File: config.mk
export PLATFORM = ihp-sg13g2
export DESIGN_NAME = ex_stage
export DESIGN_NICKNAME = d
export VERILOG_FILES = /design/src/rtl/cpu19_pkg.sv /design/src/rtl/ex_stage_mul_iter19.sv /design/src/rtl/ex_stage.sv
export SDC_FILE = /design/constraint.sdc
export NUM_CORES = 1
export LEC_CHECK = 0
export ABC_AREA = 1
export ABC_CLOCK_PERIOD_IN_PS = 4230
export BUFFER_PORTS_ARGS = -buffer_cell sg13g2_buf_2
export CELL_PAD_IN_SITES_DETAIL_PLACEMENT = 2
export CELL_PAD_IN_SITES_GLOBAL_PLACEMENT = 2
export CORE_ASPECT_RATIO = 0.5
export CORE_UTILIZATION = 39
export CTS_CLUSTER_DIAMETER = 40
export DETAILED_ROUTE_END_ITERATION = 10
export GPL_TIMING_DRIVEN = 0
export PLACE_DENSITY_LB_ADDON = 0.1
export SETUP_SLACK_MARGIN = 0.2
export SYNTH_ARGS = -nofsm -noshare
export SYNTH_HDL_FRONTEND = slang
export SYNTH_SLANG_ARGS = --single-unit
File: constraint.sdc
create_clock -name clk -period 4.23 [get_ports clk]
set_input_delay 0.2115 -clock clk [delete_from_list [all_inputs] [get_ports clk]]
set_output_delay 0.2115 -clock clk [all_outputs]
set_load 0.02 [all_outputs]
File: src/rtl/cpu19_pkg.sv
// cpu19_pkg
// Shared constants for the 19-bit CPU execute stage:
//   - datapath / register-index / immediate widths
//   - ALU opcode encodings
//   - multiply FSM state encoding
//   - MEM-stage control bundle and immediate sign-extension helper
package cpu19_pkg;

  localparam int DATA_W    = 19;
  localparam int REG_AW    = 3;
  localparam int IMM_W     = 8;
  localparam int MUL_STEPS = DATA_W;  // one multiplier bit per cycle

  localparam logic [4:0] OP_ADD = 5'b00000;
  localparam logic [4:0] OP_SUB = 5'b00001;
  localparam logic [4:0] OP_MUL = 5'b00010;
  localparam logic [4:0] OP_AND = 5'b00100;
  localparam logic [4:0] OP_OR  = 5'b00101;
  localparam logic [4:0] OP_XOR = 5'b00110;
  localparam logic [4:0] OP_NOT = 5'b00111;
  localparam logic [4:0] OP_SLL = 5'b01000;
  localparam logic [4:0] OP_SRL = 5'b01001;

  localparam logic [1:0] ST_IDLE = 2'd0;
  localparam logic [1:0] ST_BUSY = 2'd1;
  localparam logic [1:0] ST_DONE = 2'd2;

  // Control bits carried unchanged from EX into MEM.
  typedef struct packed {
    logic regwrite;
    logic memtoreg;
    logic memread;
    logic memwrite;
  } mem_ctrl_t;

  function automatic logic [DATA_W-1:0] sext_imm(input logic [IMM_W-1:0] imm);
    return {{(DATA_W-IMM_W){imm[IMM_W-1]}}, imm};
  endfunction

endpackage

File: src/rtl/ex_stage_mul_iter19.sv
// mul_iter19
// Iterative shift-add multiplier, one multiplier bit per cycle, result
// modulo 2^DATA_W.  Owns the IDLE -> BUSY -> DONE sequencing.
// Ports:
//   clk, rst    clock, synchronous active-high reset
//   i_start     load operands and begin (honoured in IDLE only)
//   i_abort     return to IDLE immediately (branch flush)
//   i_a, i_b    multiplicand, multiplier
//   o_busy      high while partial products are accumulating
//   o_done      high for the single cycle the product is valid
//   o_product   low DATA_W bits of i_a * i_b
module mul_iter19
  import cpu19_pkg::*;
(
  input  logic              clk,
  input  logic              rst,
  input  logic              i_start,
  input  logic              i_abort,
  input  logic [DATA_W-1:0] i_a,
  input  logic [DATA_W-1:0] i_b,
  output logic              o_busy,
  output logic              o_done,
  output logic [DATA_W-1:0] o_product
);

  logic [1:0]        r_state;
  logic [4:0]        r_count;
  logic [DATA_W-1:0] r_mcand;
  logic [DATA_W-1:0] r_mplier;
  logic [DATA_W-1:0] r_acc;

  always_ff @(posedge clk) begin
    if (rst) begin
      r_state  <= ST_IDLE;
      r_count  <= '0;
      r_mcand  <= '0;
      r_mplier <= '0;
      r_acc    <= '0;
    end else if (i_abort) begin
      r_state <= ST_IDLE;
    end else begin
      case (r_state)
        ST_IDLE: begin
          if (i_start) begin
            r_mcand  <= i_a;
            r_mplier <= i_b;
            r_acc    <= '0;
            r_count  <= '0;
            r_state  <= ST_BUSY;
          end
        end
        ST_BUSY: begin
          // Multiplicand shifts left instead of indexing the partial
          // product; bits past DATA_W fall off, giving the modulo result.
          if (r_mplier[0]) begin
            r_acc <= r_acc + r_mcand;
          end
          r_mcand  <= r_mcand << 1;
          r_mplier <= r_mplier >> 1;
          r_count  <= r_count + 5'd1;
          if (r_count == 5'(MUL_STEPS - 1)) begin
            r_state <= ST_DONE;
          end
        end
        ST_DONE: r_state <= ST_IDLE;
        default: r_state <= ST_IDLE;
      endcase
    end
  end

  assign o_busy    = (r_state == ST_BUSY);
  assign o_done    = (r_state == ST_DONE);
  assign o_product = r_acc;

endmodule

File: src/rtl/ex_stage.sv
// ex_stage
// Execute stage of the 19-bit pipelined CPU: operand forwarding from
// MEM/WB, single-cycle ALU, iterative multiply with upstream stall, and
// the EX/MEM pipeline register.
// Ports:
//   clk, rst                          clock, synchronous active-high reset
//   EX_*                              ID/EX pipeline register outputs
//   WB_regwrite, WB_wreg, WB_wdata    WB-stage write-back (forward source)
//   ex_flush                          kill the instruction in EX
//   ex_stall                          hold IF/ID and ID/EX
//   MEM_*                             EX/MEM pipeline register outputs
module ex_stage
  import cpu19_pkg::*;
(
  input  logic              clk,
  input  logic              rst,
  input  logic [4:0]        EX_opcode,
  input  logic              EX_regwrite,
  input  logic              EX_memtoreg,
  input  logic              EX_memread,
  input  logic              EX_memwrite,
  input  logic              EX_alusrc,
  input  logic              EX_aluop,
  input  logic              EX_regdist,
  input  logic [IMM_W-1:0]  EX_immediate,
  input  logic [REG_AW-1:0] EX_rs,
  input  logic [REG_AW-1:0] EX_rt,
  input  logic [REG_AW-1:0] EX_rd,
  input  logic [DATA_W-1:0] EX_rd1,
  input  logic [DATA_W-1:0] EX_rd2,
  input  logic              WB_regwrite,
  input  logic [REG_AW-1:0] WB_wreg,
  input  logic [DATA_W-1:0] WB_wdata,
  input  logic              ex_flush,
  output logic              ex_stall,
  output logic              MEM_regwrite,
  output logic              MEM_memtoreg,
  output logic              MEM_memread,
  output logic              MEM_memwrite,
  output logic [DATA_W-1:0] MEM_alu_result,
  output logic [DATA_W-1:0] MEM_store_data,
  output logic [REG_AW-1:0] MEM_wreg,
  output logic              MEM_zero
);

  // Forwarding: index 0 is the rs path (rd1), index 1 the rt path (rd2).
  // A MEM-stage load is never a source; its data does not exist yet.
  logic [REG_AW-1:0] w_src_idx [2];
  logic [DATA_W-1:0] w_src_rf  [2];
  logic [DATA_W-1:0] w_fwd     [2];

  assign w_src_idx[0] = EX_rs;
  assign w_src_idx[1] = EX_rt;
  assign w_src_rf[0]  = EX_rd1;
  assign w_src_rf[1]  = EX_rd2;

  generate
    for (genvar gi = 0; gi < 2; gi++) begin : g_fwd
      always_comb begin
        w_fwd[gi] = w_src_rf[gi];
        if (MEM_regwrite && !MEM_memtoreg && (MEM_wreg == w_src_idx[gi])) begin
          w_fwd[gi] = MEM_alu_result;
        end else if (WB_regwrite && (WB_wreg == w_src_idx[gi])) begin
          w_fwd[gi] = WB_wdata;
        end
      end
    end
  endgenerate

  logic [DATA_W-1:0] w_op_a;
  logic [DATA_W-1:0] w_op_b;
  logic [4:0]        w_alu_op;
  logic [4:0]        w_shamt;
  logic [DATA_W-1:0] w_result;

  assign w_op_a   = w_fwd[0];
  assign w_op_b   = EX_alusrc ? sext_imm(EX_immediate) : w_fwd[1];
  assign w_alu_op = EX_aluop ? EX_opcode : OP_ADD;
  assign w_shamt  = w_op_b[4:0];

  always_comb begin
    w_result = '0;
    case (w_alu_op)
      OP_ADD: w_result = w_op_a + w_op_b;
      OP_SUB: w_result = w_op_a - w_op_b;
      OP_AND: w_result = w_op_a & w_op_b;
      OP_OR:  w_result = w_op_a | w_op_b;
      OP_XOR: w_result = w_op_a ^ w_op_b;
      OP_NOT: w_result = ~w_op_a;
      OP_SLL: w_result = (w_shamt >= 5'(DATA_W)) ? '0 : (w_op_a << w_shamt);
      OP_SRL: w_result = (w_shamt >= 5'(DATA_W)) ? '0 : (w_op_a >> w_shamt);
      default: w_result = '0;  // MUL is produced by mul_iter19; undefined -> 0
    endcase
  end

  mem_ctrl_t         w_ex_ctrl;
  logic [REG_AW-1:0] w_dest;

  assign w_ex_ctrl = '{regwrite: EX_regwrite, memtoreg: EX_memtoreg,
                       memread:  EX_memread,  memwrite: EX_memwrite};
  assign w_dest    = EX_regdist ? EX_rd : EX_rt;

  // Multiply control.  While the multiplier is BUSY or DONE the same MUL
  // is still held in ID/EX, so a new start is only accepted when idle.
  logic              w_mul_req;
  logic              w_mul_start;
  logic              w_mul_busy;
  logic              w_mul_done;
  logic [DATA_W-1:0] w_mul_product;

  assign w_mul_req   = EX_aluop && (EX_opcode == OP_MUL);
  assign w_mul_start = w_mul_req && !w_mul_busy && !w_mul_done && !ex_flush && !rst;
  assign ex_stall    = (w_mul_start || w_mul_busy) && !ex_flush && !rst;

  mul_iter19 u_mul (
    .clk       (clk),
    .rst       (rst),
    .i_start   (w_mul_start),
    .i_abort   (ex_flush),
    .i_a       (w_op_a),
    .i_b       (w_op_b),
    .o_busy    (w_mul_busy),
    .o_done    (w_mul_done),
    .o_product (w_mul_product)
  );

  // Controls and destination of the multiply, captured at start so the
  // result is written back with them regardless of what ID/EX holds.
  mem_ctrl_t         r_mul_ctrl;
  logic [REG_AW-1:0] r_mul_wreg;

  always_ff @(posedge clk) begin
    if (rst) begin
      r_mul_ctrl     <= '0;
      r_mul_wreg     <= '0;
      MEM_regwrite   <= 1'b0;
      MEM_memtoreg   <= 1'b0;
      MEM_memread    <= 1'b0;
      MEM_memwrite   <= 1'b0;
      MEM_alu_result <= '0;
      MEM_store_data <= '0;
      MEM_wreg       <= '0;
      MEM_zero       <= 1'b0;
    end else begin
      if (w_mul_start) begin
        r_mul_ctrl <= w_ex_ctrl;
        r_mul_wreg <= w_dest;
      end

      if (ex_flush || (ex_stall && !w_mul_done)) begin
        // Bubble: controls cleared, data fields hold.
        MEM_regwrite <= 1'b0;
        MEM_memtoreg <= 1'b0;
        MEM_memread  <= 1'b0;
        MEM_memwrite <= 1'b0;
      end else if (w_mul_done) begin
        MEM_regwrite   <= r_mul_ctrl.regwrite;
        MEM_memtoreg   <= r_mul_ctrl.memtoreg;
        MEM_memread    <= r_mul_ctrl.memread;
        MEM_memwrite   <= r_mul_ctrl.memwrite;
        MEM_alu_result <= w_mul_product;
        MEM_wreg       <= r_mul_wreg;
        MEM_zero       <= (w_mul_product == '0);
      end else begin
        MEM_regwrite   <= w_ex_ctrl.regwrite;
        MEM_memtoreg   <= w_ex_ctrl.memtoreg;
        MEM_memread    <= w_ex_ctrl.memread;
        MEM_memwrite   <= w_ex_ctrl.memwrite;
        MEM_alu_result <= w_result;
        MEM_store_data <= w_fwd[1];
        MEM_wreg       <= w_dest;
        MEM_zero       <= (w_result == '0);
      end
    end
  end

endmodule

File: ihp-sg13g2_excerpts/config.mk
# Excerpt of ihp-sg13g2/config.mk
# The design's config.mk overrides what is set with ?=.
export DONT_USE_CELLS += \
sg13g2_lgcp_1 \
sg13g2_sighold \
sg13g2_slgcp_1 \
sg13g2_dfrbp_2
export CORE_MARGIN ?= 17.5
export PLACE_DENSITY ?= 0.65
export MIN_ROUTING_LAYER    ?= Metal2
export MAX_ROUTING_LAYER    ?= Metal5
File: ihp-sg13g2_excerpts/tech.lef
# Excerpt of ihp-sg13g2/lef/sg13g2_tech.lef
LAYER Metal2
  TYPE ROUTING ;
  DIRECTION VERTICAL ;
  PITCH 0.48 ;
  WIDTH 0.20 ;
END Metal2
LAYER Metal3
  TYPE ROUTING ;
  DIRECTION HORIZONTAL ;
  PITCH 0.42 ;
  WIDTH 0.20 ;
END Metal3
LAYER Metal4
  TYPE ROUTING ;
  DIRECTION VERTICAL ;
  PITCH 0.48 ;
  WIDTH 0.20 ;
END Metal4
LAYER Metal5
  TYPE ROUTING ;
  DIRECTION HORIZONTAL ;
  PITCH 0.42 ;
  WIDTH 0.20 ;
END Metal5
# Excerpt of ihp-sg13g2/lef/sg13g2_stdcell.lef
SITE CoreSite
  CLASS CORE ;
  SIZE 0.48 BY 3.78 ;
END CoreSite
File: ihp-sg13g2_excerpts/setRC.tcl
# Excerpt of ihp-sg13g2/setRC.tcl
# kohm/um and pF/um, for estimates until the routed wires are extracted.
set_layer_rc -layer Metal2 -resistance 2.53519E-03 -capacitance 1.69121E-04
set_layer_rc -layer Metal3 -resistance 1.54329E-03 -capacitance 1.82832E-04
set_layer_rc -layer Metal4 -resistance 6.31424E-04 -capacitance 1.66454E-04
set_layer_rc -layer Metal5 -resistance 6.84051E-04 -capacitance 8.57431E-05
set_wire_rc -signal -resistance 2.07259E-03 -capacitance 1.73072E-04
set_wire_rc -clock -resistance 2.48603E-03 -capacitance 1.44812E-04
File: ihp-sg13g2_excerpts/cells.lib
/* Excerpt of the cell library that the flow read, with its values unchanged. Cells: for some kinds
   of gate, the type with the most instances after synthesis of run 1. Some cells of the worst setup
   path after layout of run 1 are included. Some of that path's arcs have their delay table, in
   full. Further tables are examples, with their first few index points only. Other cells,
   attributes and tables are omitted. */
/* ihp-sg13g2/lib/sg13g2_stdcell_typ_1p20V_25C.lib */
library (sg13g2_stdcell_typ_1p20V_25C) {
  delay_model : table_lookup;
  capacitive_load_unit (1,pf);
  leakage_power_unit : "1pW";
  time_unit : "1ns";
  voltage_unit : "1V";
  input_threshold_pct_fall : 50;
  input_threshold_pct_rise : 50;
  nom_temperature : 25;
  nom_voltage : 1.2;
  output_threshold_pct_fall : 50;
  output_threshold_pct_rise : 50;
  slew_lower_threshold_pct_fall : 20;
  slew_lower_threshold_pct_rise : 20;
  slew_upper_threshold_pct_fall : 80;
  slew_upper_threshold_pct_rise : 80;
  operating_conditions (sg13g2_stdcell_typ_1p20V_25C) {
    process : 1;
    temperature : 25;
    voltage : 1.2;
  }
  power_lut_template (POWER_7x7ds1) {
    variable_1 : input_transition_time;
    variable_2 : total_output_net_capacitance;
  }
  lu_table_template (TIMING_DELAY_7x7ds1) {
    variable_1 : input_net_transition;
    variable_2 : total_output_net_capacitance;
  }
  cell (sg13g2_a21oi_1) {
    area : 9.072;
    cell_leakage_power : 114.477;
    pin (Y) {
      direction : "output";
      function : "!((A1*A2)+B1)";
      timing () {
        related_pin : "A1";
        timing_sense : negative_unate;
        timing_type : combinational;
        cell_rise (TIMING_DELAY_7x7ds1) {
          index_1 ("0.0186, 0.0966, 0.174, 0.3294, 0.6408, 1.263, 2.5074");
          index_2 ("0.001, 0.0234, 0.039, 0.0648, 0.108, 0.18, 0.3");
          values ( \
            "0.0469102, 0.178703, 0.268736, 0.417645, 0.666346, 1.08112, 1.77306", \
            "0.0726478, 0.211162, 0.301619, 0.450773, 0.700058, 1.11469, 1.80719", \
            "0.0867366, 0.238452, 0.33006, 0.479457, 0.728737, 1.14493, 1.8359", \
            "0.104241, 0.286579, 0.384197, 0.536899, 0.787412, 1.20277, 1.8944", \
            "0.123357, 0.362764, 0.476565, 0.644055, 0.90416, 1.32262, 2.015", \
            "0.142695, 0.469674, 0.613915, 0.814119, 1.10644, 1.5496, 2.25152", \
            "0.167298, 0.610371, 0.806202, 1.06678, 1.42268, 1.93598, 2.69387" \
          );
        }
      }
      internal_power () {
        related_pin : "B1";
        rise_power (POWER_7x7ds1) {
          index_1 ("0.0186, 0.0966, 0.174");
          index_2 ("0.001, 0.0234");
          values ( \
            "0.00220478, 0.00264468", \
            "0.00214634, 0.00240001", \
            "0.00229774, 0.00232475" \
          );
        }
      }
    }
    pin (A1) {
      direction : "input";
      capacitance : 0.00301392;
      rise_capacitance : 0.00298592;
      fall_capacitance : 0.00304192;
    }
    pin (A2) {
      direction : "input";
      capacitance : 0.00304949;
      rise_capacitance : 0.00309582;
      fall_capacitance : 0.00300316;
    }
    pin (B1) {
      direction : "input";
      capacitance : 0.00287829;
      rise_capacitance : 0.0029488;
      fall_capacitance : 0.00280779;
    }
  }
  cell (sg13g2_inv_1) {
    area : 5.4432;
    cell_leakage_power : 63.0032;
    pin (Y) {
      direction : "output";
      function : "!(A)";
    }
    pin (A) {
      direction : "input";
      capacitance : 0.00286745;
      rise_capacitance : 0.0029192;
      fall_capacitance : 0.00281571;
    }
  }
  cell (sg13g2_nand2_1) {
    area : 7.2576;
    cell_leakage_power : 81.2456;
    pin (Y) {
      direction : "output";
      function : "!(A*B)";
      internal_power () {
        related_pin : "B";
        rise_power (POWER_7x7ds1) {
          index_1 ("0.0186, 0.0966, 0.174");
          index_2 ("0.001, 0.0234, 0.039");
          values ( \
            "0.00191815, 0.00206323, 0.00203896", \
            "0.00176814, 0.00192937, 0.00193448", \
            "0.00188254, 0.00186873, 0.00190522" \
          );
        }
      }
    }
    pin (A) {
      direction : "input";
      capacitance : 0.00288593;
      rise_capacitance : 0.00292764;
      fall_capacitance : 0.00284422;
    }
    pin (B) {
      direction : "input";
      capacitance : 0.00297812;
      rise_capacitance : 0.00309603;
      fall_capacitance : 0.0028602;
    }
  }
  cell (sg13g2_nor2_1) {
    area : 7.2576;
    cell_leakage_power : 82.9235;
    pin (Y) {
      direction : "output";
      function : "!(A+B)";
      timing () {
        related_pin : "B";
        timing_sense : negative_unate;
        timing_type : combinational;
        cell_rise (TIMING_DELAY_7x7ds1) {
          index_1 ("0.0186, 0.0966, 0.174, 0.3294, 0.6408, 1.263, 2.5074");
          index_2 ("0.001, 0.0234, 0.039, 0.0648, 0.108, 0.18, 0.3");
          values ( \
            "0.0354437, 0.167884, 0.257977, 0.406183, 0.654438, 1.06774, 1.75696", \
            "0.0583183, 0.203188, 0.293381, 0.442158, 0.690831, 1.10461, 1.79402", \
            "0.0706742, 0.236449, 0.327929, 0.476635, 0.725244, 1.14, 1.82824", \
            "0.0875366, 0.294866, 0.395804, 0.54924, 0.798443, 1.21217, 1.90141", \
            "0.110238, 0.382659, 0.507416, 0.682432, 0.944948, 1.36212, 2.05097", \
            "0.139966, 0.503209, 0.664244, 0.885028, 1.19355, 1.64636, 2.34522", \
            "0.178398, 0.659607, 0.878351, 1.16965, 1.5666, 2.11326, 2.89652" \
          );
        }
      }
    }
    pin (A) {
      direction : "input";
      capacitance : 0.00304068;
      rise_capacitance : 0.00301218;
      fall_capacitance : 0.00306918;
    }
    pin (B) {
      direction : "input";
      capacitance : 0.00291906;
      rise_capacitance : 0.00299277;
      fall_capacitance : 0.00284534;
    }
  }
  cell (sg13g2_o21ai_1) {
    area : 9.072;
    cell_leakage_power : 126.64;
    pin (Y) {
      direction : "output";
      function : "!((A1+A2)*B1)";
    }
    pin (A1) {
      direction : "input";
      capacitance : 0.00337155;
      rise_capacitance : 0.00346418;
      fall_capacitance : 0.00327892;
    }
    pin (A2) {
      direction : "input";
      capacitance : 0.0033406;
      rise_capacitance : 0.00352754;
      fall_capacitance : 0.00315366;
    }
    pin (B1) {
      direction : "input";
      capacitance : 0.00320963;
      rise_capacitance : 0.00329962;
      fall_capacitance : 0.00311964;
    }
  }
}
The excerpt's cells in the synthesized netlist of run 1
{ "synth_cell_usage": {"columns": ["lib_cell", "count", "total_area_um2"], "rows": [
  ["nand2_1", 345, 2503.9],
  ["a21oi_1", 227, 2059.3],
  ["o21ai_1", 193, 1750.9],
  ["inv_1", 170, 925.3],
  ["nor2_1", 140, 1016.1],
  ["types not in the excerpt (30)", 640, 10966.4],
  ["all cells", 1715, 19221.9]
]} }

Slew, load and delay along the final worst setup path of run 1
Extracted parasitics: loads include the wires, and delays are computed at the effective capacitance, not at the whole load.
{ "layout_path_start": {"path_type": "register to register", "launch_clk_at_ns": 0.2963} }
{ "layout_arcs": {"columns": ["lib_cell", "pins", "edges", "input_wire_delay_ns", "input_slew_ns", "fanout", "load_pF", "cell_delay_ns", "t_out_ns"], "rows": [
  ["dfrbpq_1", "CLK->Q", "rise->rise", 0.0000, 0.0198, 4, 0.0237, 0.2229, 0.5192],
  ["inv_1", "A->Y", "rise->fall", 0.0001, 0.1021, 2, 0.0086, 0.0675, 0.5868],
  ["nand2_1", "A->Y", "fall->rise", 0.0001, 0.0469, 1, 0.0040, 0.0400, 0.6269],
  ["o21ai_1", "B1->Y", "rise->fall", 0.0000, 0.0333, 1, 0.0045, 0.0498, 0.6768],
  ["a21oi_1", "B1->Y", "fall->rise", 0.0000, 0.0508, 1, 0.0061, 0.0865, 0.7633],
  ["nand2_1", "A->Y", "rise->fall", 0.0001, 0.0788, 2, 0.0164, 0.1222, 0.8856],
  ["buf_1", "A->X", "fall->fall", 0.0003, 0.1101, 3, 0.0147, 0.1238, 1.0096],
  ["buf_1", "A->X", "fall->fall", 0.0001, 0.0555, 8, 0.0525, 0.1882, 1.1978],
  ["buf_1", "A->X", "fall->fall", 0.0012, 0.1666, 3, 0.0156, 0.1412, 1.3403],
  ["buf_1", "A->X", "fall->fall", 0.0002, 0.0596, 8, 0.0418, 0.1663, 1.5068],
  ["nand3_1", "B->Y", "fall->rise", 0.0009, 0.1343, 1, 0.0105, 0.1022, 1.6100],
  ["nand2_2", "A->Y", "rise->fall", 0.0001, 0.0768, 5, 0.0748, 0.2170, 1.8271],
  ["(+10 left out)", null, null, null, null, null, null, null, null],
  ["nand2b_1", "B->Y", "rise->fall", 0.0001, 0.1393, 1, 0.0118, 0.1247, 3.1586],
  ["nor4_2", "C->Y", "fall->rise", 0.0002, 0.0907, 1, 0.0056, 0.1411, 3.2999],
  ["nand2b_1", "B->Y", "rise->fall", 0.0001, 0.1129, 1, 0.0043, 0.0803, 3.3802],
  ["nor2_1", "B->Y", "fall->rise", 0.0000, 0.0475, 1, 0.0048, 0.0673, 3.4476],
  ["nand2b_1", "B->Y", "rise->fall", 0.0000, 0.0643, 1, 0.0051, 0.0703, 3.5180],
  ["nor2_1", "B->Y", "fall->rise", 0.0000, 0.0469, 1, 0.0074, 0.0827, 3.6007],
  ["nand2_1", "B->Y", "rise->fall", 0.0001, 0.0823, 1, 0.0079, 0.0869, 3.6876],
  ["nor2_2", "A->Y", "fall->rise", 0.0001, 0.0606, 1, 0.0080, 0.0741, 3.7618],
  ["nand2_2", "A->Y", "rise->fall", 0.0001, 0.0674, 1, 0.0091, 0.0608, 3.8227],
  ["nor2_2", "A->Y", "fall->rise", 0.0001, 0.0459, 1, 0.0051, 0.0603, 3.8831],
  ["nand2_1", "A->Y", "rise->fall", 0.0000, 0.0485, 1, 0.0075, 0.0683, 3.9514],
  ["a21oi_1", "A1->Y", "fall->rise", 0.0001, 0.0575, 1, 0.0041, 0.0785, 4.0300]
]} }
{ "layout_path_end": {"arrival_time_ns": 4.0300, "t_required_ns": 4.3918, "path_slack_ns": 0.3618} }

==> impl_results.md, run 1 <==
* Post-layout net count at 2232
* Critical path buffer and inverter count at 6
* Minimum clock period after layout at 3.87 ns
* Crit path top cell by count: sg13g2_nand2_1
* CTS tree: built
* Vias in the first global route at 14500
* First DRT Iteration DRCs at 1212
* Cell taking the most area after synthesis: sg13g2_dfrbpq_1
* GR Util All Layers at 16.3%
* Period Utilization, post-route at 91.4%
* Reg2reg setup slack at 0.36 ns
* Critical Path Max Stage Delay at 0.22 ns
* R2r startpoint: MEM_wreg[0]$_SDFFE_PP0N_
* Placer's final routability congestion estimate at 0.585
* Pin count of the biggest net entering global routing at 17
* Die area at 0.0670 mm^2
* Class of the tightest hold or removal check: in -> reg
* Sinks on the clock net at 117
* Capture point of the worst reg-to-reg path: MEM_zero$_SDFFE_PP0N_
* Mean routed wirelength per cell at 39.6 um
* Top Ports at 140
* Final Slew Violations at 0
* Smallest hold slack at 0.130 ns
* Primary FF master, synth: sg13g2_dfrbpq_1
* Number of warnings printed during yosys synthesis at 1
* Post-route ant nets at 0
* Syn-to-layout area delta at 28.0%
* Post-placement cell area at 0.0220 mm^2
* DRC errors left at 0
* Global-route congestion overflow total at 0
* Top cell type's share of synthesized area at 29.8%
* Clock-pin slew of the registers on the worst-case setup and hold paths at 0.02 ns
* Failing checks: fanout limit
* Final wirelength at 85100 um
* Worst Hold Depth at 3
* Slowest library cell on the worst path: sg13g2_dfrbpq_1
* Number of vias per cell after detailed routing at 6.66
* Final hold violation count at 0
* Slack of the critical path at 0.362 ns
* WS Path Type: reg -> reg
* Number of max-fanout violations in the final report at 1
* Max-slew headroom at 67.4%
* Proportion of layout cells with a drive suffix above 1 at 13.1%
* Worst Hold Path EP: MEM_memwrite$_SDFF_PP0_
* RSZ-0062 raised after global routing: yes
* Total via count after detailed routing at 14300
* Clock network latency to the later pin of the worst-skew pair at 0.30 ns
* Top cells by area in the synthesized netlist: sg13g2_dfrbpq_1 (30%), sg13g2_nand2_1 (13%), sg13g2_a21oi_1 (11%)
* Cell count after synthesis at 1715
* Setup tns final at 0 ns
* Total half-perimeter wirelength after legalization and detailed placement at 64200 um
* Unique cell type count in the Yosys netlist at 35
* Reg2Reg Depth at 33
* Inserted tap cell count at 0
* Layout filler cell count at 3419
* Peak Freq at 259 MHz
* Die height at 192 um
* Reported leakage power at 1580 nW
* Initial standard-cell utilization of the core at 39.6%
* Deepest clock path buffer count at 3
* Antenna violations before repair at 0
* Outcome: finished, violations left
* Worst IR drop on VDD at 8.86 mV
* Transition at the pin with the smallest max-transition slack at 0.818 ns
* Number of hold buffers added after CTS at 0
* Wire length of the first global-routing pass at 121000 um
* First-pass DRT Iterations at 5
* Root buf cell: sg13g2_buf_16
* Clock skew at 0.0111 ns
* CP required at 4.39 ns
* Port bufs at 138
* Worst Setup Start Kind: flop
* Die outline width at 349 um
* Share of the yosys chip area belonging to registers at 29.8%
* Diodes inserted at 0
* Number of buffers created by CTS at 49
* Arrival time of data at the critical path endpoint at 4.03 ns
* Family with the most delay on the worst path: simple AND/OR/NAND/NOR gates
* Standard-cell rows at 41
* Worst-path maximum fanout at 8
* Number of max-cap violations at 0
* Netlist area before placement at 0.0192 mm^2
* Post-layout instance area at 0.0246 mm^2
* Count of final setup violators at 0
* Worst Setup End Kind: flop
* Count of state elements after synthesis at 117
* Post-synthesis average cell area at 11.2 um^2
* Worst setup slack after placement at 0.0977 ns
* Area of the core at 0.0486 mm^2
* Power density of the placed cells at 188 mW/mm^2
* Startpoint of the most critical hold path: EX_memwrite
* Number of H-tree levels at 5
## where the power goes
group	switching (mW)	total (mW)	internal [mW]
Sequential	0.0232	1.57	1.54
Clock	0.615	2.30	1.68
Combinational	0.524	0.750	0.226
Total	1.16	4.62	3.45
## worst register-to-register path, delay by kind of cell, from the launching register on
family                 cells  stage delay, ns
flip-flops                 1            0.22
AND/OR/NAND/NOR           22            2.25
buffers and inverters      6            0.77
AO/OA/AOI/OAI              5            0.49
## worst max path at each step
stage	start	to	slack, ns	cells past startpoint
after floorplan	MEM_regwrite$_SDFF_PP0_	MEM_zero$_SDFFE_PP0N_	1.39	36
after global placement	WB_wreg[0]	MEM_zero$_SDFFE_PP0N_	0.50	32
after detailed placement	MEM_wreg[1]$_SDFFE_PP0N_	MEM_zero$_SDFFE_PP0N_	0.1	35
after CTS	MEM_wreg[0]$_SDFFE_PP0N_	MEM_zero$_SDFFE_PP0N_	0.20	32
after global routing	MEM_wreg[1]$_SDFFE_PP0N_	MEM_zero$_SDFFE_PP0N_	0.10	34
final	MEM_wreg[0]$_SDFFE_PP0N_	MEM_zero$_SDFFE_PP0N_	0.36	33
## state kept, by name, summed over array words and instances, names as in the netlist
signal,flops
MEM_alu_result,19
MEM_store_data,19
u_mul.o_product,19
u_mul.r_mcand,19
u_mul.r_mplier,19
u_mul.r_count,5
r_mul_ctrl,4
MEM_wreg,3
r_mul_wreg,3
u_mul.r_state,2
MEM_memread,1
MEM_memtoreg,1
MEM_memwrite,1
MEM_regwrite,1
MEM_zero,1
## cells by family (layout without fill, tap and decap cells)
group	Yosys count	count (layout)	synth area share [%]
AO/OA/AOI/OAI	500	500	24.9
XOR/XNOR	28	28	2.11
buffers and inverters	267	584	8.88
flip-flops	117	117	29.8
multiplexers	1	1	0.0944
other	1	117	0.0378
AND/OR/NAND/NOR	801	801	34.2
## layout by cell type, fill, tap and decap left out
master / count
sg13g2_nor2b_1: 11
sg13g2_buf_16: 49
sg13g2_inv_4: 3
sg13g2_nor4_1: 8
sg13g2_a21oi_1: 225
sg13g2_nor2_1: 140
sg13g2_buf_4: 6
sg13g2_a21oi_2: 6
sg13g2_nand2b_2: 2
sg13g2_nand4_1: 11
sg13g2_a22oi_1: 44
sg13g2_inv_1: 179
sg13g2_xor2_1: 10
sg13g2_mux2_1: 1
sg13g2_a21o_1: 12
sg13g2_buf_8: 3
sg13g2_tiehi: 117
sg13g2_nand3b_1: 14
sg13g2_dfrbpq_1: 117
sg13g2_nand2_1: 332
sg13g2_buf_2: 155
sg13g2_nor3_2: 1
sg13g2_a21o_2: 1
sg13g2_and2_1: 14
sg13g2_nand3_1: 118
sg13g2_xnor2_1: 18
sg13g2_and3_1: 3
sg13g2_nand2_2: 37
sg13g2_buf_1: 183
sg13g2_nor2b_2: 2
sg13g2_a221oi_1: 19
sg13g2_nand2b_1: 83
sg13g2_o21ai_1: 193
sg13g2_or2_1: 2
sg13g2_nor4_2: 2
sg13g2_nor3_1: 13
sg13g2_nor2_2: 8
sg13g2_inv_2: 6
## metal layers
metal / GRT usage (%) / wire length, um / part of all wire, % / vias to the layer above
Metal3: 26.3 / 38300 / 45 / 661
Metal5: 0.316 / 908 / 1.1 / -
Metal4: 0.970 / 4880 / 5.7 / 32
Metal1: - / - / - / 6566
Metal2: 38.9 / 41000 / 48 / 7041
## cell usage after synthesis (4+ instances only)
master,n
sg13g2_nand3b_1,14
sg13g2_a221oi_1,19
sg13g2_xnor2_1,18
sg13g2_nor2_1,140
sg13g2_inv_2,4
sg13g2_nor2_2,8
sg13g2_nor2b_1,11
sg13g2_dfrbpq_1,117
sg13g2_nor4_1,10
sg13g2_a21oi_2,4
sg13g2_a22oi_1,44
sg13g2_nand2_2,24
sg13g2_o21ai_1,193
sg13g2_nand2b_1,84
sg13g2_inv_1,170
sg13g2_buf_2,7
sg13g2_nor3_1,13
sg13g2_nand3_1,118
sg13g2_and2_1,14
sg13g2_buf_1,78
sg13g2_nand4_1,11
sg13g2_xor2_1,10
sg13g2_nand2_1,345
sg13g2_a21oi_1,227
sg13g2_a21o_1,13
## metrics by stage
stage / total power [mW] / util, % / std cells
after floorplan: 1.97 / - / 1831
after global placement: 2.20 / 43.9 / 1969
after detailed placement: 2.25 / 45.3 / 2062
after CTS: 4.56 / 50.0 / 2123
after global routing: 4.73 / 50.7 / 2148
final: 4.62 / 50.7 / 2148
## layout make-up
class	count	area (um^2)	area share (%)
Multi-Input combinational cell	1330	11900	48.2
Sequential cell	117	5730	23.3
Clock buffer	49	2220	9.03
Timing Repair Buffer	257	2170	8.82
Inverter	177	991	4.03
Tie cell	117	849	3.45
Buffer	90	720	2.93
Clock inverter	11	59.9	0.243
## timing repair
action | 4_1_cts | 5_1_grt
setup buffers | 1 | 25
pin swaps | 1 | 17
setup endpoints to repair | 2 | 7
gates resized for setup | 3 | 33
No activity file was read; power rests on OpenSTA's default activity.
==> run 2: changes to the inputs <==
--- a/config.mk
+++ b/config.mk
@@ -7,7 +7,7 @@
 export LEC_CHECK = 0
 export ABC_AREA = 1
 export ABC_CLOCK_PERIOD_IN_PS = 4230
-export BUFFER_PORTS_ARGS = -buffer_cell sg13g2_buf_2
+export BUFFER_PORTS_ARGS = -buffer_cell sg13g2_buf_1
 export CELL_PAD_IN_SITES_DETAIL_PLACEMENT = 2
 export CELL_PAD_IN_SITES_GLOBAL_PLACEMENT = 2
 export CORE_ASPECT_RATIO = 0.5
@@ -15,6 +15,7 @@
 export CTS_CLUSTER_DIAMETER = 40
 export DETAILED_ROUTE_END_ITERATION = 10
 export GPL_TIMING_DRIVEN = 0
+export MAX_ROUTING_LAYER = Metal4
 export PLACE_DENSITY_LB_ADDON = 0.1
 export SETUP_SLACK_MARGIN = 0.2
 export SYNTH_ARGS = -nofsm -noshare
==> impl_results.md, run 2 (synthesis results as in run 1) <==
* Outcome: finished, violations left
* Failing checks: fanout limit
* Max-slew headroom at 67.0% (-0.36 points)
* Overall power consumption at 4.60 mW (-0.38%)
* Mean routed wirelength per cell at 38.8 um (-2.0%)
* Die outline width at 349 um (unchanged)
* Reg2reg setup slack at 0.47 ns (+0.11 ns)
* Die height at 192 um (unchanged)
* Inserted tap cell count at 0 (unchanged)
* WS Path Type: in -> reg
* Syn-to-layout area delta at 26.7%
* Post-Route Utilization at 50.1% (-0.53 points)
* Clock-pin slew of the registers on the worst-case setup and hold paths at 0.02 ns (about the same)
* Root buf cell: sg13g2_buf_16
* Slowest library cell on the worst path: sg13g2_buf_1
* Routed Metal2 length at 40000 um (-2.3%)
* RSZ-0062 raised after global routing: no
* DRC errors left at 0 (unchanged)
* Area of the core at 0.0486 mm^2 (unchanged)
* Transition at the pin with the smallest max-transition slack at 0.827 ns (+0.00909 ns)
* Total half-perimeter wirelength after legalization and detailed placement at 64200 um (about the same)
* Final wirelength at 83500 um (-2.0%)
* Worst-path maximum fanout at 8 (unchanged)
* Arrival time of data at the critical path endpoint at 3.96 ns (-0.07 ns)
* Peak Freq at 263 MHz (+1.9%)
* Layout filler cell count at 3431 (+0.35%)
* Antenna violations before repair at 0 (unchanged)
* Worst setup slack after placement at 0.0730 ns (-0.0247 ns)
* Setup tns final at 0 ns (unchanged)
* Slack of the critical path at 0.432 ns (+0.0705 ns)
* Proportion of layout cells with a drive suffix above 1 at 6.70% (-6.4 points)
* Global-route congestion overflow total at 0 (unchanged)
* Reported leakage power at 1580 nW (+0.57%)
* First DRT Iteration DRCs at 1186 (-2.1%)
* Total length of routed Metal3 wires at 39200 um (+2.2%)
* Die area at 0.0670 mm^2 (unchanged)
* Final hold violation count at 0 (unchanged)
* Clock network latency to the later pin of the worst-skew pair at 0.31 ns (about the same)
* Most used cells in the layout excluding fill and tap cells: sg13g2_nand2_1 (334), sg13g2_buf_1 (323), sg13g2_a21oi_1 (222)
* Number of max-cap violations at 0 (unchanged)
* Port bufs at 138 (unchanged)
* Number of vias per cell after detailed routing at 6.57 (-1.3%)
* Power density of the placed cells at 189 mW/mm^2 (+0.68%)
* Top Ports at 140 (unchanged)
* Clock skew at 0.0116 ns (+0.000552 ns)
* Worst Setup End Kind: flop
* Class of the tightest hold or removal check: in -> reg
* Worst Setup Start Kind: input port
* Pin count of the biggest net entering global routing at 17 (unchanged)
* Final Slew Violations at 0 (unchanged)
* Number of buffers created by CTS at 49 (unchanged)
* Post-route ant nets at 0 (unchanged)
* Diodes inserted at 0 (unchanged)
* Most common cell after layout, fill and taps aside: sg13g2_nand2_1
* Period Utilization, post-route at 89.8% (-1.7 points)
* Wire length of the first global-routing pass at 119000 um (-1.8%)
* Minimum clock period after layout at 3.80 ns (-0.0705 ns)
* Deepest clock path buffer count at 3 (unchanged)
* Number of max-fanout violations in the final report at 1 (unchanged)
* GR Util All Layers at 22.1% (+5.8 points)
* Sinks on the clock net at 117 (unchanged)
* Number of H-tree levels at 5 (unchanged)
* Worst IR drop on VDD at 9.46 mV (+6.7%)
* Total via count after detailed routing at 14100 (-1.3%)
* WL Metal4 at 4240 um (-13%)
* Standard-cell rows at 41 (unchanged)
* Vias in the first global route at 14600 (+1.2%)
* CTS tree: built
* Count of final setup violators at 0 (unchanged)
* CP required at 4.40 ns (about the same)
* Post-layout net count at 2233 (+0.045%)
* Number of hold buffers added after CTS at 0 (unchanged)
* Critical Path Max Stage Delay at 0.21 ns (about the same)
* Placer's final routability congestion estimate at 0.730 (+25%)
* First-pass DRT Iterations at 5 (unchanged)
* Initial standard-cell utilization of the core at 39.6% (unchanged)
run 2: through the flow:
stage          instances  cell area (um^2)  hold slack, ns
3_3_place_gp        1969             21100           0.281
4_1_cts             2122             24000          0.0890
3_5_place_dp        2062             21700           0.295
2_1_floorplan       1831             20100           0.269
5_1_grt             2149             24400          0.0814
6_report            2149             24400           0.121
run 2: what timing repair did:
item                       in CTS  in global routing
hold endpoints to repair        0                  0
setup buffers                   0                 27
resized for setup               2                 36
setup endpoints to repair       1                  6
pin swaps                       0                 15
run 2: worst paths after layout:
kind                                            startpoint                               to  cells after the start
worst max-delay path                              EX_rt[1]  MEM_alu_result[15]$_SDFFE_PP0N_                     35
worst min-delay path                           EX_memwrite          MEM_memwrite$_SDFF_PP0_                      3
worst max register to register     MEM_regwrite$_SDFF_PP0_  MEM_alu_result[15]$_SDFFE_PP0N_                     33
worst min register to register  r_mul_ctrl[2]$_SDFFE_PP0P_       r_mul_ctrl[2]$_SDFFE_PP0P_                      2
run 2: area by class of cell:
cell class,instances,area (um^2),area share (%)
Buffer,90,722,2.97
Timing Repair Buffer,258,1910,7.82
Inverter,177,992,4.08
Sequential cell,117,5740,23.6
Tie cell,117,849,3.49
Clock inverter,11,59.9,0.246
Clock buffer,49,2220,9.13
Multi-Input combinational cell,1330,11900,48.7
run 2: layer usage:
metal / vias to the layer above / GRT usage (%) / share of wire (%)
Metal3: 523 / 26.9 / 47
Metal5: - / - / 0
Metal4: 0 / 0.822 / 5.1
Metal1: 6570 / - / -
Metal2: 7022 / 37.2 / 48
run 2: worst max-delay path: cells and delay by family:
kind            cells  cell delay [ns]
buf+inv            10             1.01
compound gates      5             0.61
xor+xnor            1             0.08
simple gates       19             2.03
run 2: power breakdown:
group          switching [mW]  internal, mW
clock network           0.618          1.68
registers              0.0232          1.54
logic                   0.518         0.210
total                    1.16          3.44
==> run 3: changes to the inputs <==
==> constraint.sdc (replaced) <==
create_clock -name clk -period 4.23 [get_ports clk]
set_input_delay 0.846 -clock clk [delete_from_list [all_inputs] [get_ports clk]]
set_output_delay 0.846 -clock clk [all_outputs]
set_load 0.02 [all_outputs]
==> impl_results.md, run 3 (synthesis results as in run 1) <==
* Busiest layer in global routing: Metal2
* Period Utilization, post-route at 102% (+12 points)
* R2r startpoint: MEM_wreg[2]$_SDFFE_PP0N_
* Final hold violation count at 0 (unchanged)
* Number of buffers created by CTS at 49 (unchanged)
* Placer's final routability congestion estimate at 0.730 (unchanged)
* GR Metal2 Demand/Resource at 37.9% (+0.74 points)
* First DRT Iteration DRCs at 1444 (+22%)
* GRT Metal3 Usage at 27.1% (+0.24 points)
* Inserted tap cell count at 0 (unchanged)
* Die outline width at 349 um (unchanged)
* Area of combinational cells with multiple inputs at 0.0120 mm^2 (+1.4%)
* Count of final setup violators at 3 (+3)
* Proportion of layout cells with a drive suffix above 1 at 9.98% (+3.3 points)
* Reported leakage power at 1560 nW (-1.4%)
* Deepest clock path buffer count at 3 (unchanged)
* Standard-cell rows at 41 (unchanged)
* Transition at the pin with the smallest max-transition slack at 0.875 ns (+0.0483 ns)
* Minimum clock period after layout at 4.30 ns (+0.499 ns)
* Worst-path maximum fanout at 8 (unchanged)
* Clock network latency to the later pin of the worst-skew pair at 0.31 ns (about the same)
* Post-route ant nets at 0 (unchanged)
* Class of the tightest hold or removal check: reg -> reg
* Arrival time of data at the critical path endpoint at 4.46 ns (+0.50 ns)
* Startpoint of the most critical hold path: r_mul_ctrl[2]$_SDFFE_PP0P_
* First-pass DRT Iterations at 4 (-1)
* Die height at 192 um (unchanged)
* Number of max-cap violations at 0 (unchanged)
* Overall power consumption at 4.72 mW (+2.7%)
* Max-slew headroom at 65.1% (-1.9 points)
* Placed instance count at 2062 (unchanged)
* Worst Hold Path EP: r_mul_ctrl[2]$_SDFFE_PP0P_
* Wire length of the first global-routing pass at 121000 um (+1.3%)
* Diodes inserted at 0 (unchanged)
* WS Path Type: in -> reg
* RSZ-0062 raised after global routing: yes
* Crit path top cell by count: sg13g2_nand2_2
* DRC errors left at 0 (unchanged)
* Vias in the first global route at 14700 (+0.42%)
* Antenna violations before repair at 0 (unchanged)
* Number of vias per cell after detailed routing at 6.89 (+4.9%)
* Pin count of the biggest net entering global routing at 17 (unchanged)
* Most common cell after layout, fill and taps aside: sg13g2_buf_1
* Failing checks: fanout limit, setup timing
* Initial standard-cell utilization of the core at 39.6% (unchanged)
* Worst setup slack after placement at -0.562 ns (-0.635 ns)
* Reg2reg setup slack at 0.26 ns (-0.21 ns)
* Worst IR drop on VDD at 11.4 mV (+21%)
* Final Slew Violations at 0 (unchanged)
* Outcome: finished, violations left
* Power density of the placed cells at 188 mW/mm^2 (-0.33%)
* Final wirelength at 91900 um (+10%)
* Capture point of the worst reg-to-reg path: MEM_alu_result[15]$_SDFFE_PP0N_
* Mean routed wirelength per cell at 41.9 um (+7.9%)
* CP required at 4.40 ns (about the same)
* Area of the core at 0.0486 mm^2 (unchanged)
* Root buf cell: sg13g2_buf_16
* Slowest library cell on the worst path: sg13g2_nand4_1
* Layout filler cell count at 3351 (-2.3%)
* Post-placement cell area at 0.0217 mm^2 (unchanged)
* Sinks on the clock net at 117 (unchanged)
* Clock-pin slew of the registers on the worst-case setup and hold paths at 0.02 ns (about the same)
* Total half-perimeter wirelength after legalization and detailed placement at 64200 um (unchanged)
* Most used cells in the layout excluding fill and tap cells: sg13g2_buf_1 (343), sg13g2_nand2_1 (313), sg13g2_a21oi_1 (220)
* GR Util All Layers at 22.4% (+0.29 points)
* Sequential cell area at 0.00573 mm^2 (about the same)
* Post-layout instance area at 0.0251 mm^2 (+3.1%)
* Number of max-fanout violations in the final report at 1 (unchanged)
* Port bufs at 138 (unchanged)
* Number of hold buffers added after CTS at 0 (unchanged)
* Total via count after detailed routing at 15100 (+7.1%)
* Worst Setup Start Kind: input port
* CTS tree: built
* GRT Metal4 Usage at 0.731% (-0.091 points)
* Worst Setup End Kind: flop
* Critical Path Max Stage Delay at 0.19 ns (-0.02 ns)
* Top Ports at 140 (unchanged)
* Die area at 0.0670 mm^2 (unchanged)
* Post-layout net count at 2278 (+2.0%)
* Reg2Reg Depth at 30 (-9.1%)
* Syn-to-layout area delta at 30.6%
* Worst Hold Depth at 2 (-1)
* Slack of the critical path at -0.0670 ns (-0.499 ns)
* Clock skew at 0.0128 ns (+0.00118 ns)
* Global-route congestion overflow total at 0 (unchanged)
* Peak Freq at 233 MHz (-12%)
* Number of H-tree levels at 5 (unchanged)
* Cell Count, Final, Fillers Out at 2194 (+2.1%)
run 3: worst max-delay path: cells and delay by family:
kind                      cells  cell delay (ns)
AOI/OAI and AO/OA             6             0.75
and+or+nand+nor              19             2.06
buffers and inverters         7             0.63
xor gates and xnor gates      1             0.16
run 3: where the power goes:
group	internal, mW	total (mW)	switching (mW)
combinational	0.246	0.818	0.572
sequential	1.54	1.57	0.0258
clock	1.68	2.34	0.651
total	3.47	4.72	1.25
run 3: timing repair:
item | CTS | global route
pin swaps | 15 | 55
gates resized for setup | 40 | 94
setup buffers | 17 | 55
endpoints found under the setup margin | 8 | 7
run 3: worst max path at each step:
| stage | from | endpoint | depth (start not counted) |
|---|---|---|---|
| floorplan | EX_rt[2] | MEM_zero$_SDFFE_PP0N_ | 34 |
| global placement | EX_rt[0] | MEM_zero$_SDFFE_PP0N_ | 29 |
| detailed placement | EX_rt[2] | MEM_zero$_SDFFE_PP0N_ | 36 |
| CTS | EX_rt[1] | MEM_zero$_SDFFE_PP0N_ | 37 |
| global route | EX_rt[1] | MEM_alu_result[15]$_SDFFE_PP0N_ | 33 |
| finish | EX_rt[1] | MEM_alu_result[15]$_SDFFE_PP0N_ | 33 |
run 3: metrics by stage:
stage | setup TNS, ns | hold slack, ns | util, %
global placement | -0.197 | 0.281 | 43.4
detailed placement | -2.89 | 0.295 | 44.8
CTS | 0 | 0.303 | 50.0
global route | -0.893 | 0.318 | 51.7
floorplan | 0 | 0.269 | -
finish | -0.156 | 0.304 | 51.7
run 3: metal layers:
metal   vias up  part of all wire (%)  routed length (um)
Metal2     7650                    48               44100
Metal1     6659                     -                   -
Metal3      811                    45               41500
Metal4        0                   7.0                6400
Metal5        -                     0                   0
run 3: layout make-up:
class,instances,share of cell area (%)
tie cells,117,3.38
clock inverters,11,0.239
multi-input cells,1330,48.0
clock buffers,49,8.86
repair buffers,303,9.68
flip-flops and latches,117,22.8
plain buffers,90,3.00
inverters,177,4.05
